<file path="src/rtl/score_disp_pkg.sv">
// Shared definitions for the score/timer display controller: blank code,
// controller states and the saturation-limit helper.
package score_disp_pkg;

  localparam logic [3:0] DIGIT_BLANK = 4'd10;

  typedef enum logic [1:0] {
    IDLE   = 2'd0,
    CONV   = 2'd1,
    UPDATE = 2'd2
  } state_t;

  // Largest value representable with n decimal digits (10**n - 1).
  function automatic int calc_max_val(input int n);
    int v;
    v = 1;
    for (int i = 0; i < n; i++) begin
      v = v * 10;
    end
    return v - 1;
  endfunction

endpackage

</file>
<file path="src/rtl/score_display_ctrl_adj3.sv">
// Double-dabble digit correction: a BCD digit of 5 or more gets 3 added
// so that the following left shift carries correctly into the next digit.
module bcd_adj3 (
  input  logic [3:0] din,
  output logic [3:0] dout
);

  always_comb begin
    dout = (din >= 4'd5) ? din + 4'd3 : din;
  end

endmodule

</file>
<file path="src/rtl/score_display_ctrl.sv">
// Binary-to-BCD display controller: one double-dabble shift per clock,
// saturation, leading-zero blanking and gated decoder enables.
module score_display_ctrl
  import score_disp_pkg::*;
#(
  parameter int BIN_W   = 10,
  parameter int DIGITS  = 3,
  parameter int MAX_VAL = calc_max_val(DIGITS)
) (
  input  logic                  clk,
  input  logic                  reset,
  input  logic                  load,
  input  logic [BIN_W-1:0]      value,
  input  logic                  blank_lz,
  output logic                  busy,
  output logic                  done,
  output logic                  ovf,
  output logic                  digit_en,
  output logic [4*DIGITS-1:0]   digits,
  output state_t                state_dbg
);

  // Handshake: load is a one-cycle request sampled on a rising edge; it is
  // never refused. While busy it lands in a one-deep pending slot (last
  // request wins), and done pulses once per result written to digits/ovf.

  localparam int              BCD_W    = 4 * DIGITS;
  localparam int              CNT_W    = $clog2(BIN_W + 1);
  localparam logic [CNT_W-1:0] LAST_CNT = CNT_W'(BIN_W - 1);
  localparam logic [31:0]     MAX_U    = 32'(MAX_VAL);

  state_t             state;
  logic [BCD_W-1:0]   bcd_q;
  logic [BCD_W-1:0]   bcd_adj;
  logic [BCD_W-1:0]   digits_nxt;
  logic [BIN_W-1:0]   bin_q;
  logic [CNT_W-1:0]   cnt_q;
  logic               blank_q;
  logic               ovf_q;
  logic               lz_run;

  logic               pend_vld;
  logic [BIN_W-1:0]   pend_val;
  logic               pend_blank;

  logic               start_req;
  logic [BIN_W-1:0]   start_val;
  logic               start_blank;
  logic               start_ovf;
  logic [BIN_W-1:0]   start_sat;

  assign state_dbg = state;

  // A fresh load in the UPDATE cycle takes priority over an older pending one.
  always_comb begin
    start_req   = 1'b0;
    start_val   = value;
    start_blank = blank_lz;
    case (state)
      IDLE: begin
        start_req = load;
      end
      UPDATE: begin
        start_req = load | pend_vld;
        if (!load) begin
          start_val   = pend_val;
          start_blank = pend_blank;
        end
      end
      default: begin
        start_req = 1'b0;
      end
    endcase
    start_ovf = (32'(start_val) > MAX_U);
    start_sat = start_ovf ? BIN_W'(MAX_U) : start_val;
  end

  for (genvar g = 0; g < DIGITS; g++) begin : g_adj
    bcd_adj3 u_adj (
      .din  (bcd_q[4*g +: 4]),
      .dout (bcd_adj[4*g +: 4])
    );
  end

  // Blank zeros from the top digit down until the first non-zero; digit 0 always shows.
  always_comb begin
    digits_nxt = bcd_q;
    lz_run     = blank_q;
    for (int i = DIGITS - 1; i > 0; i--) begin
      if (lz_run && (bcd_q[4*i +: 4] == 4'd0)) begin
        digits_nxt[4*i +: 4] = DIGIT_BLANK;
      end else begin
        lz_run = 1'b0;
      end
    end
  end

  always_ff @(posedge clk or negedge reset) begin
    if (!reset) begin
      state      <= IDLE;
      busy       <= 1'b0;
      done       <= 1'b0;
      ovf        <= 1'b0;
      digit_en   <= 1'b0;
      digits     <= {DIGITS{DIGIT_BLANK}};
      bcd_q      <= '0;
      bin_q      <= '0;
      cnt_q      <= '0;
      blank_q    <= 1'b0;
      ovf_q      <= 1'b0;
      pend_vld   <= 1'b0;
      pend_val   <= '0;
      pend_blank <= 1'b0;
    end else begin
      done <= 1'b0;
      if (start_req) begin
        bin_q   <= start_sat;
        bcd_q   <= '0;
        cnt_q   <= '0;
        blank_q <= start_blank;
        ovf_q   <= start_ovf;
        busy    <= 1'b1;
      end
      case (state)
        IDLE: begin
          if (start_req) begin
            state <= CONV;
          end
        end
        CONV: begin
          {bcd_q, bin_q} <= {bcd_adj, bin_q} << 1;
          cnt_q          <= cnt_q + 1'b1;
          if (cnt_q == LAST_CNT) begin
            state <= UPDATE;
          end
          if (load) begin
            pend_vld   <= 1'b1;
            pend_val   <= value;
            pend_blank <= blank_lz;
          end
        end
        UPDATE: begin
          digits   <= digits_nxt;
          ovf      <= ovf_q;
          digit_en <= 1'b1;
          done     <= 1'b1;
          pend_vld <= 1'b0;
          if (start_req) begin
            state <= CONV;
          end else begin
            state <= IDLE;
            busy  <= 1'b0;
          end
        end
        default: begin
          state <= IDLE;
        end
      endcase
    end
  end

endmodule
</file>
<file path="config.mk">
export PLATFORM = asap7
export DESIGN_NAME = score_display_ctrl
export DESIGN_NICKNAME = d
export VERILOG_FILES = /design/src/rtl/score_disp_pkg.sv /design/src/rtl/score_display_ctrl_adj3.sv /design/src/rtl/score_display_ctrl.sv
export SDC_FILE = /design/constraint.sdc
export NUM_CORES = 1
export LEC_CHECK = 0
export ABC_AREA = 1
export BUFFER_PORTS_ARGS = -buffer_cell BUFx4_ASAP7_75t_R
export CELL_PAD_IN_SITES_DETAIL_PLACEMENT = 1
export CELL_PAD_IN_SITES_GLOBAL_PLACEMENT = 1
export CORE_UTILIZATION = 44
export CORNER = TC
export CTS_CLUSTER_DIAMETER = 25
export DETAILED_ROUTE_END_ITERATION = 16
export PLACE_DENSITY_LB_ADDON = 0.2
export SKIP_CTS_REPAIR_TIMING = 1
export SYNTH_ARGS = -nofsm -noshare
export SYNTH_HDL_FRONTEND = slang
export SYNTH_SLANG_ARGS = --single-unit
</file>
<file path="constraint.sdc">
# times in ps, capacitances in fF
create_clock -name clk -period 255 [get_ports clk]
set_input_delay 25.5 -clock clk [delete_from_list [all_inputs] [get_ports clk]]
set_output_delay 25.5 -clock clk [all_outputs]
set_load 3 [all_outputs]
</file>
-- Word-level counts from Yosys, hierarchy flattened
Index checks and enable logic that the tools add are counted.
- input port bits: 14
- output and inout bits: 18
- word-level logic and storage cells: 66
- register bits after elaboration: 58
- eq/ne operators: 6
- magnitude comparators: 4
- add/subtract/negate cells: 4
- reductions and logical operators: 9
- bitwise logic cells: 1
- mux-type cells: 28
- operators with widths (cell ; number):
    $mux W10 ; 5
    $mux W12 ; 2
    $mux W4 ; 6
    $ge A4 B3 Y1 const B ; 3
    $gt A10 B10 Y1 const B ; 1
    $mux W1 ; 9
    $add A4 B2 Y4 const B ; 2
    $logic_not A4 Y1 ; 2
    $ne A2 B2 Y1 const B ; 3
    $pmux W2 S3 ; 1
    $add A4 B1 Y4 const B ; 1
    $eq A4 B4 Y1 const B ; 1
    $mux W2 ; 2
    $pmux W1 S2 ; 2
    $reduce_and A2 Y1 ; 2
    $reduce_bool A2 Y1 ; 2
    $add A3 B2 Y3 const B ; 1
    $mux W3 ; 1
    $eq A2 B1 Y1 const B ; 1
    $eq A2 B2 Y1 const B ; 1
    $logic_and A1 B1 Y1 ; 2
    $logic_not A2 Y1 ; 1
    $or A1 B1 Y1 ; 1

-- Logic depth before layout (Yosys ltp)
Gate-level depths: netlist (run 1).
- word-level depth: 6
- depth in mapped cells: 10
- gate-level depth less buffers: 8

-- By module
Synthesis (run 1) repeated with hierarchy kept, for this count alone.
- cell total of the unflattened synthesis: 336
- area total of the unflattened synthesis: 48.143 µm²
- by module, submodules not included (module ; cells an instance ; sequential area each (µm²) ; times used ; area an instance (µm²)):
    score_display_ctrl ; 291 ; 21.987 ; 1 ; 43.288
    bcd_adj3 ; 15 ; 0.000 ; 3 ; 1.618

-- Worst setup path after synthesis (run 1)
No wires, ideal clock.
- path kind: register -> register
- start: register state[1], in the netlist state_dbg[1]
- end: register bin_q[0]
- cell stages (with the launch flop): 8
- data arrival time: 249.6 ps
- slack: -20.8 ps
- path buffers: 1
- data required time: 228.8 ps
- period minus slack after synthesis: 275.8 ps
- library setup time: 26.2 ps
- cell sequence: DFFASRHQNx1 > INVx4 > AO21x1 > NAND2x2 > INVx1 > BUFx3 > OR3x1 > OAI21x1
- longest elaborated chain between the ends: 6
- elaborated cells between the ends (all ways): 10
- those cells by class: order compare: 1; eq/ne: 2; mux: 5; reduce/logical: 2
- RTL lines (element ; RTL line ; source):
    from (decl) ; score_display_ctrl.sv:32 ; state_t state;
    from (signal assigned) ; score_display_ctrl.sv:100 ; state <= IDLE;
    from (signal assigned) ; score_display_ctrl.sv:127 ; state <= CONV;
    from (signal assigned) ; score_display_ctrl.sv:134 ; state <= UPDATE;
    $eq A2 B2 Y1 ; score_display_ctrl.sv:59 ; case (state)
    $mux W10 ; score_display_ctrl.sv:59 ;
    $gt A10 B10 Y1 ; score_display_ctrl.sv:74 ; start_ovf = (32'(start_val) > MAX_U);
    $mux W10 ; score_display_ctrl.sv:75 ; start_sat = start_ovf ? BIN_W'(MAX_U) : start_val;
    $mux W10 ; score_display_ctrl.sv:116 ; if (start_req) begin
    $mux W10 ; score_display_ctrl.sv:124 ; case (state)
    to (signal assigned) ; score_display_ctrl.sv:117 ; bin_q <= start_sat;
    to (signal assigned) ; score_display_ctrl.sv:131 ; {bcd_q, bin_q} <= {bcd_adj, bin_q} << 1;
    to (decl) ; score_display_ctrl.sv:36 ; logic [BIN_W-1:0] bin_q;
Parallel ways exist; a longest one is shown, timed or not. The select of a mux whose other input is x is not followed.
A chain may end at the register's enable or synchronous reset.

-- Worst setup path after layout (run 1)
- start: register state[0], in the netlist state_dbg[0]
- end: register ovf_q
- longest elaborated chain between the ends: 3
- elaborated cells between the ends (all ways): 5
- those cells by class: order compare: 1; eq/ne: 1; mux: 2; reduce/logical: 1
- RTL lines (element ; RTL line ; source):
    $eq A2 B2 Y1 ; score_display_ctrl.sv:59 ;
    $mux W10 ; score_display_ctrl.sv:59 ;
    $gt A10 B10 Y1 ; score_display_ctrl.sv:74 ;
    to (signal assigned) ; score_display_ctrl.sv:121 ; ovf_q <= start_ovf;
    to (decl) ; score_display_ctrl.sv:39 ; logic ovf_q;
Parallel ways exist; a longest one is shown, timed or not.

==> out/metrics.yaml, run 1 <==
synthesis:
  yosys.area_share.simple_pct: 17.9
  synth_seq_cells: 58
  async_flop_share_pct: 100
  syn_avg_cell_area_um2: 0.144
  synth_comb_area_leader: "compound AO/OA/AOI/OAI gates"
  ys.flop_type: "DFFASRHQNx1"
  synthAdderAreaFrac_pct: 0
  ys_seq_area_share_pct: 47.2
  synth_cell_types: 33
  synth_xor_area_share_pct: 1.03
  synth-compound-area-share_pct: 24.8
  yosysWarnings: 1
  netlist_area_um2: 46.6
  syn_inst: 323
sta:
  worst_pin_slew_ps: 94.9
  drv_slew: 0
  fmax_mhz: 3850
  layout_min_cycle_time_ps: 260
  tns_ps: -14.9
  hold_violations: 0
  relSlewSlack_pct: 70.3
  clock_skew_ps: 5.61
  setup_slack_ps: -4.79
  finalCritPeriodShare_pct: 102
  rsz0062_at_grt: "true"
  setup-violations-final: 5
worst_setup_path:
  r2r-start: "state_dbg[0]$_DFFE_PN0P_"
  worstPathMaxFanout: 6
  crit_arrival_ps: 309
  critPathRequiredTime_ps: 305
  rrSetupSlack_ps: -5
  critPathKind: "flip-flop to flip-flop"
  start_kind: "flip-flop"
  endpoint_kind: "flip-flop"
  rr_endpoint: "ovf_q$_DFFE_PN0P_"
  ff2ff_path_depth: 9
global_routing:
  grt-ovfl-total: 0
  grt_pass1_wl_mm: 1.48
  grt_usage_pct: 7.81
  grt_max_degree: 49
  grt_pass1_vias: 3145
placed_design:
  hpwl_um: 666
  gp_congestion: 0.521
  port_buffers: 31
  place_area_um2: 55.0
route:
  first_pass_iters: 3
  vias_per_cell: 6.14
  vias: 3258
  drt-m2-wl_um: 346
  drcViolationCount: 0
  route.m4.wl_um: 59
  drt_iter0_drc: 44
  ant_nets: 0
  top_layer: "M6"
  routed-wl-m3_um: 503
  wirelength_um: 942
  wl_per_cell_um: 1.77
cells_and_area:
  most-common-layout-cells: "DFFASRHQNx1, TIEHIx1, INVx1"
  diodes: 0
  fillers: 762
  design_area_um2: 58.9
  multiInputGateArea_um2: 20.6
  area_delta_synth_final_pct: 26.3
  finalNetCount: 467
  drive_above_1_share_pct: 26.9
  regArea_um2: 22.0
outcome:
  status: "finished, violations left"
  violations: "setup timing"
power:
  p_leak_nw: 41.3
  peakVddDrop_uv: 7770
  p_seq_share_pct: 36.1
  comb_power_share_pct: 50.1
  clockPowerShare_pct: 13.8
  power.switching_mw: 0.545
  powerDensity_nw_per_um2: 23500
  p_sw_share_pct: 39.4
  p_int_mw: 0.839
run:
  maxCapViolations: 0
clock_tree:
  clkSinkCount: 58
  numCtsBuffers: 9
  h-tree-depth: 3
  cts.path.max_buffers: 2
  clock_latency_ps: 63
  clk_pin_slew_ps: 29
  cts_tree: "done"
  cts_root_buf: "BUFx2"
die:
  die_w_um: 12.3
  die_h_um: 12.3
  die-area_um2: 151
  core-area_um2: 102
  rows: 37
  io_pins: 32
  start_util_pct: 45.5
worst_hold_path:
  hold_path_class: "input port to asynchronous set/reset pin"
cell usage after synthesis (5+ instances only):
master	number	area [um^2]
DFFASRHQNx1	58	22.0
AO21x1	39	3.41
OAI22x1	5	0.729
INVx1	48	2.10
AOI22x1	9	1.31
OA21x2	6	0.612
BUFx2	9	0.656
AO32x1	5	0.583
AOI21x1	12	1.40
NAND2x1	30	2.62
OAI21x1	21	2.45
AND3x1	5	0.437
AND2x2	6	0.525
NOR2x1	36	3.15
layout make-up:
cell class	instances	share of cell area, %
Tie cell	58	4.31
Clock buffer	14	2.48
Clock inverter	1	0.124
Inverter	51	4.11
Timing Repair Buffer	78	13.0
Tap cell	74	3.67
Sequential cell	58	37.3
Multi-Input combinational cell	197	35.0
sequential cells by signal, indices dropped and copies added, names as in the netlist:
signal	cells
pend_val	10
cnt_q	4
blank_q	1
busy	1
pend_blank	1
ovf_q	1
digits	12
ovf	1
pend_vld	1
digit_en	1
bcd_q	12
bin_q	10
state_dbg	2
done	1
through the flow:
step	utilization (%)	hold slack, ps	power [mW]	setup WS (ps)	std cells
floorplan	-	-1.17	1.03	-13.6	380
global placement	53.7	53.9	1.14	-7.16	493
detailed placement	53.7	54.0	1.16	-13.6	493
CTS	55.2	-18.1	1.34	-17.5	508
global route	57.4	-0.119	1.44	-14.3	531
finish	57.4	3.57	1.38	-4.79	531
routing by layer:
metal	GRT usage, %	vias to the layer above
M1	-	1256
M2	16.0	1852
M3	17.0	120
M4	1.97	28
M5	3.08	2
M6	0	0
M7	0	-
cell families after synthesis:
group | Yosys count
AOI/OAI and AO/OA | 103
xor gates and xnor gates | 3
buffers and inverters | 68
DFF | 58
other | 1
and+or+nand+nor | 90
worst max-delay path, stage by stage (launching register included):
cell         delay (ps)
DFFASRHQNx1          64
BUFx6f               25
BUFx6f               20
NAND2x2              23
NAND2x1              14
NAND2x1              18
BUFx3                21
NAND3x1              12
OAI21x1              24
AND2x4               25
worst max path at each step:
stage,end,from,cells after the start
3_3_place_gp,ovf_q$_DFFE_PN0P_,state_dbg[0]$_DFFE_PN0P_,8
4_1_cts,ovf_q$_DFFE_PN0P_,state_dbg[0]$_DFFE_PN0P_,8
2_1_floorplan,bin_q[0]$_DFFE_PN0P_,state_dbg[1]$_DFFE_PN0P_,7
3_5_place_dp,ovf_q$_DFFE_PN0P_,state_dbg[0]$_DFFE_PN0P_,8
5_1_grt,bin_q[2]$_DFFE_PN0P_,state_dbg[1]$_DFFE_PN0P_,9
6_report,ovf_q$_DFFE_PN0P_,state_dbg[0]$_DFFE_PN0P_,9
power by group through the flow:
stage | clock, mW | combinational (mW) | sequential (mW)
6_report | 0.191 | 0.694 | 0.500
5_1_grt | 0.203 | 0.728 | 0.508
4_1_cts | 0.193 | 0.646 | 0.504
3_5_place_dp | 0 | 0.644 | 0.513
3_3_place_gp | 0 | 0.635 | 0.509
2_1_floorplan | 0 | 0.532 | 0.498
Power figures use the tool's default switching activity.
==> run 2: changes to the inputs <==
--- a/config.mk
+++ b/config.mk
@@ -9,10 +9,12 @@
 export BUFFER_PORTS_ARGS = -buffer_cell BUFx4_ASAP7_75t_R
 export CELL_PAD_IN_SITES_DETAIL_PLACEMENT = 1
 export CELL_PAD_IN_SITES_GLOBAL_PLACEMENT = 1
+export CORE_MARGIN = 0.75
 export CORE_UTILIZATION = 44
 export CORNER = TC
 export CTS_CLUSTER_DIAMETER = 25
 export DETAILED_ROUTE_END_ITERATION = 16
+export MAX_ROUTING_LAYER = M5
 export PLACE_DENSITY_LB_ADDON = 0.2
 export SKIP_CTS_REPAIR_TIMING = 1
 export SYNTH_ARGS = -nofsm -noshare
==> out/metrics.yaml, run 2 (synthesized netlist as in run 1, its figures left out) <==
placed_design:
  place_area_um2: 54.8
  hpwl_um: 637
  gp_congestion: 0.576
  pre_cts_slack_ps: -4.60
  port_buffers: 31
  place_inst: 490
route:
  vias: 3240
  first_pass_iters: 3
  wirelength_um: 911
  ant_nets: 0
  vias_per_cell: 6.11
  drcViolationCount: 0
  wl_per_cell_um: 1.72
  drt_iter0_drc: 63
cells_and_area:
  multiInputGateArea_um2: 20.5
  most-common-layout-cells: "DFFASRHQNx1, TIEHIx1, INVx1"
  area_delta_synth_final_pct: 25.3
  finalNetCount: 465
  diodes: 0
  utilization_pct: 57.0
  stdcell_count: 530
  reg.largest.list: "bcd_q (12), digits (12)"
  fillers: 766
  design_area_um2: 58.4
  drive_above_1_share_pct: 26.8
  regArea_um2: 22.0
die:
  die_w_um: 11.8
  die-area_um2: 139
  io_pins: 32
  core-area_um2: 102
  rows: 37
  die_h_um: 11.8
  start_util_pct: 45.5
worst_setup_path:
  startpoint: "state_dbg[1]$_DFFE_PN0P_"
  cp_common_cell: "OAI21x1"
  slowest_stage: "DFFASRHQNx1"
  critPathKind: "flip-flop to flip-flop"
  rr_endpoint: "ovf_q$_DFFE_PN0P_"
  worstPathCellList: "INVx4 -> BUFx6f -> AO21x1 -> OAI21x1 -> NOR2x1 -> NAND2x1 -> OAI21x1 -> AND2x4"
  start_kind: "flip-flop"
  max_stage_delay_ps: 85
  critPathRequiredTime_ps: 300
  r2r-start: "state_dbg[1]$_DFFE_PN0P_"
  ff2ff_path_depth: 8
  crit_arrival_ps: 301
  worstPathMaxFanout: 5
  rrSetupSlack_ps: -1
  endpoint_kind: "flip-flop"
  cp-endpoint: "ovf_q$_DFFE_PN0P_"
run:
  maxCapViolations: 0
sta:
  clock_skew_ps: 5.13
  setup_slack_ps: -1.04
  setup-violations-final: 1
  relSlewSlack_pct: 51.8
  whs_ps: 7.40
  layout_min_cycle_time_ps: 256
  hold_violations: 0
  fmax_mhz: 3910
  finalCritPeriodShare_pct: 100
  worst_pin_slew_ps: 154
  tns_ps: -1.04
  drv_slew: 0
  rsz0062_at_grt: "true"
power:
  peakVddDrop_uv: 7650
  fin_total_pwr_mw: 1.34
  powerDensity_nw_per_um2: 23000
  p_leak_nw: 40.4
global_routing:
  grt_max_degree: 40
  grt_pass1_wl_mm: 1.47
  grt-ovfl-total: 0
  grt_usage_pct: 10.8
  grt_pass1_vias: 3124
clock_tree:
  cts.path.max_buffers: 2
  cts_root_buf: "BUFx2"
  clock_latency_ps: 62
  numCtsBuffers: 9
  clk_pin_slew_ps: 31
  cts_tree: "done"
  h-tree-depth: 3
  clkSinkCount: 58
outcome:
  status: "finished, violations left"
  violations: "setup timing"
worst_hold_path:
  hold_path_class: "input port to flip-flop"
run 2: changes by cell type in the layout (fill, tap and decap cells not counted):
cell	delta
BUFx12f	-1
BUFx2	+6
BUFx3	-5
BUFx4	+1
BUFx8	-2
NOR2x2	-1
BUFx10	+1
run 2: cell type report:
class / instances / share of cell area, %
clock buffer: 15 / 2.27
clock inverter: 1 / 0.150
inverter: 51 / 4.12
multi-input combinational: 196 / 35.0
sequential: 58 / 37.6
tap: 74 / 3.69
tie: 58 / 4.34
timing repair buffer: 77 / 12.8
run 2: worst min path at each step:
stage,to,depth (start not counted),startpoint
final,blank_q$_DFFE_PN0P_,4,blank_lz
after global routing,pend_val[1]$_DFFE_PN0P_,3,value[1]
after CTS,pend_val[6]$_DFFE_PN0P_,1,reset
after detailed placement,pend_val[6]$_DFFE_PN0P_,1,reset
after global placement,pend_val[6]$_DFFE_PN0P_,1,reset
after floorplan,digits[11]$_DFFE_PN1P_,0,reset
run 2: power breakdown:
group | total, mW | leakage, nW | internal [mW] | switching, mW
Combinational | 0.664 | 29.2 | 0.314 | 0.350
Sequential | 0.501 | 9.68 | 0.411 | 0.0894
Clock | 0.178 | 1.53 | 0.0815 | 0.0969
Total | 1.34 | 40.4 | 0.806 | 0.536
run 2: routing by layer:
layer,wire length (um),GRT usage (%),vias up
M7,0,-,-
M2,352,18.5,1840
M3,472,17.1,121
M6,0,-,0
M4,60,1.80,27
M5,25,3.29,0
M1,-,-,1252
run 2: critical path: cells and delay by family, from the launching register on:
family / cells / cell delay [ps]
buf+inv: 2 / 44
compound gates: 3 / 61
simple gates: 3 / 49
flops: 1 / 85
==> run 3: changes to the inputs <==
--- a/config.mk
+++ b/config.mk
@@ -9,6 +9,7 @@
 export BUFFER_PORTS_ARGS = -buffer_cell BUFx4_ASAP7_75t_R
 export CELL_PAD_IN_SITES_DETAIL_PLACEMENT = 1
 export CELL_PAD_IN_SITES_GLOBAL_PLACEMENT = 1
+export CORE_ASPECT_RATIO = 0.7
 export CORE_MARGIN = 0.75
 export CORE_UTILIZATION = 44
 export CORNER = TC
==> out/metrics.yaml, run 3 (synthesized netlist as in run 1, its figures left out) <==
run:
  maxCapViolations: 0
route:
  vias: 3206
  wirelength_um: 956
  vias_per_cell: 6.24
  first_pass_iters: 4
  drcViolationCount: 0
  top_layer: "M5"
  ant_nets: 0
  drt-m2-wl_um: 390
  drt_iter0_drc: 42
  routed-wl-m3_um: 480
  wl_per_cell_um: 1.86
  route.m4.wl_um: 62
die:
  start_util_pct: 45.4
  die_w_um: 13.8
  io_pins: 32
  die-area_um2: 140
  die_h_um: 10.1
  rows: 31
  core-area_um2: 103
sta:
  layout_min_cycle_time_ps: 259
  relSlewSlack_pct: 63.6
  clock_skew_ps: 3.63
  rsz0062_at_grt: "true"
  worst_pin_slew_ps: 117
  hold_violations: 0
  finalCritPeriodShare_pct: 102
  drv_slew: 0
  fmax_mhz: 3850
  whs_ps: 9.38
  setup_slack_ps: -4.44
  setup-violations-final: 4
power:
  peakVddDrop_uv: 4580
  p_leak_nw: 40.7
  powerDensity_nw_per_um2: 23900
  fin_total_pwr_mw: 1.39
worst_setup_path:
  start_kind: "flip-flop"
  critPathRequiredTime_ps: 298
  path_buf_inv: 3
  endpoint_kind: "flip-flop"
  worstPathMaxFanout: 8
  max_stage_delay_ps: 61
  worstPathCellList: "BUFx6f -> INVx6 -> NOR2x2 -> OAI21x1 -> NAND2x1 -> INVx1 -> AOI21x1 -> AOI21x1 -> OAI21x1"
  critPathKind: "flip-flop to flip-flop"
  crit_arrival_ps: 302
  critPathTopFamily: "compound AO/OA/AOI/OAI gates"
  slowest_stage: "DFFASRHQNx1"
placed_design:
  pre_cts_slack_ps: -7.88
  gp_congestion: 0.613
  port_buffers: 31
  hpwl_um: 698
  place_area_um2: 54.8
cells_and_area:
  reg.largest.list: "bcd_q (12), digits (12)"
  fillers: 731
  finalNetCount: 461
  area_delta_synth_final_pct: 24.6
  most-common-layout-cells: "DFFASRHQNx1, TIEHIx1, INVx1"
  drive_above_1_share_pct: 26.1
  design_area_um2: 58.1
  diodes: 0
clock_tree:
  clkSinkCount: 58
  numCtsBuffers: 9
  h-tree-depth: 3
  cts.path.max_buffers: 2
  clk_pin_slew_ps: 20
  cts_root_buf: "BUFx4"
  cts_tree: "done"
  clock_latency_ps: 61
global_routing:
  grt_pass1_vias: 3142
  grt_pass1_wl_mm: 1.53
  grt_max_degree: 44
  grt_usage_pct: 11.4
  grt-ovfl-total: 0
worst_hold_path:
  hold_path_class: "input port to flip-flop"
outcome:
  status: "finished, violations left"
  violations: "setup timing"
[run 3: changes by cell type in the layout (fill, tap and decap cells not counted), sizes merged]
cell  before  now
BUF       92   88
[run 3: worst paths after layout]
| kind | depth (start not counted) | start | endpoint | slack, ps |
|---|---|---|---|---|
| max | 9 | state_dbg[0]$_DFFE_PN0P_ | bin_q[2]$_DFFE_PN0P_ | -4 |
| min | 3 | value[0] | pend_val[0]$_DFFE_PN0P_ | 9 |
| max reg2reg | 9 | state_dbg[0]$_DFFE_PN0P_ | bin_q[2]$_DFFE_PN0P_ | -4 |
| min reg2reg | 1 | digit_en$_DFFE_PN0P_ | digit_en$_DFFE_PN0P_ | 57 |
| max in group asynchronous | 4 | reset | done$_DFF_PN0_ | 165 |
| min in group asynchronous | 3 | reset | bin_q[2]$_DFFE_PN0P_ | 10 |
[run 3: where the power goes]
part	switching (mW)	leakage [nW]	internal, mW	total (mW)
clock network	0.0963	2.14	0.118	0.215
registers	0.0902	9.68	0.413	0.503
logic	0.355	28.9	0.314	0.670
total	0.542	40.7	0.845	1.39
[run 3: through the flow]
| step | util, % | std cells | setup TNS, ps |
|---|---|---|---|
| after floorplan | - | 380 | -133 |
| after global placement | 53.4 | 482 | -9.75 |
| after detailed placement | 53.4 | 482 | -33.8 |
| after CTS | 55.1 | 498 | -39.1 |
| after global routing | 56.6 | 514 | -65.0 |
| final | 56.6 | 514 | -14.1 |
[run 3: worst min-delay path: stages]
cell	delay (ps)
BUFx2	15
BUFx4	25
AO21x1	20
[run 3: per-layer routing]
metal | vias to the layer above | track usage [%]
M7 | - | -
M6 | 0 | -
M2 | 1802 | 19.8
M5 | 0 | 2.08
M3 | 129 | 18.0
M4 | 31 | 2.80
M1 | 1244 | -
[run 3: area by class of cell]
cell class,instances,area (um^2),share of cell area (%)
tap,62,1.81,3.11
inverter,51,2.41,4.14
clock buffer,15,1.69,2.91
sequential,58,22.0,37.9
multi-input combinational,196,20.5,35.2
timing repair buffer,73,7.10,12.2
tie,58,2.54,4.37
clock inverter,1,0.0729,0.126
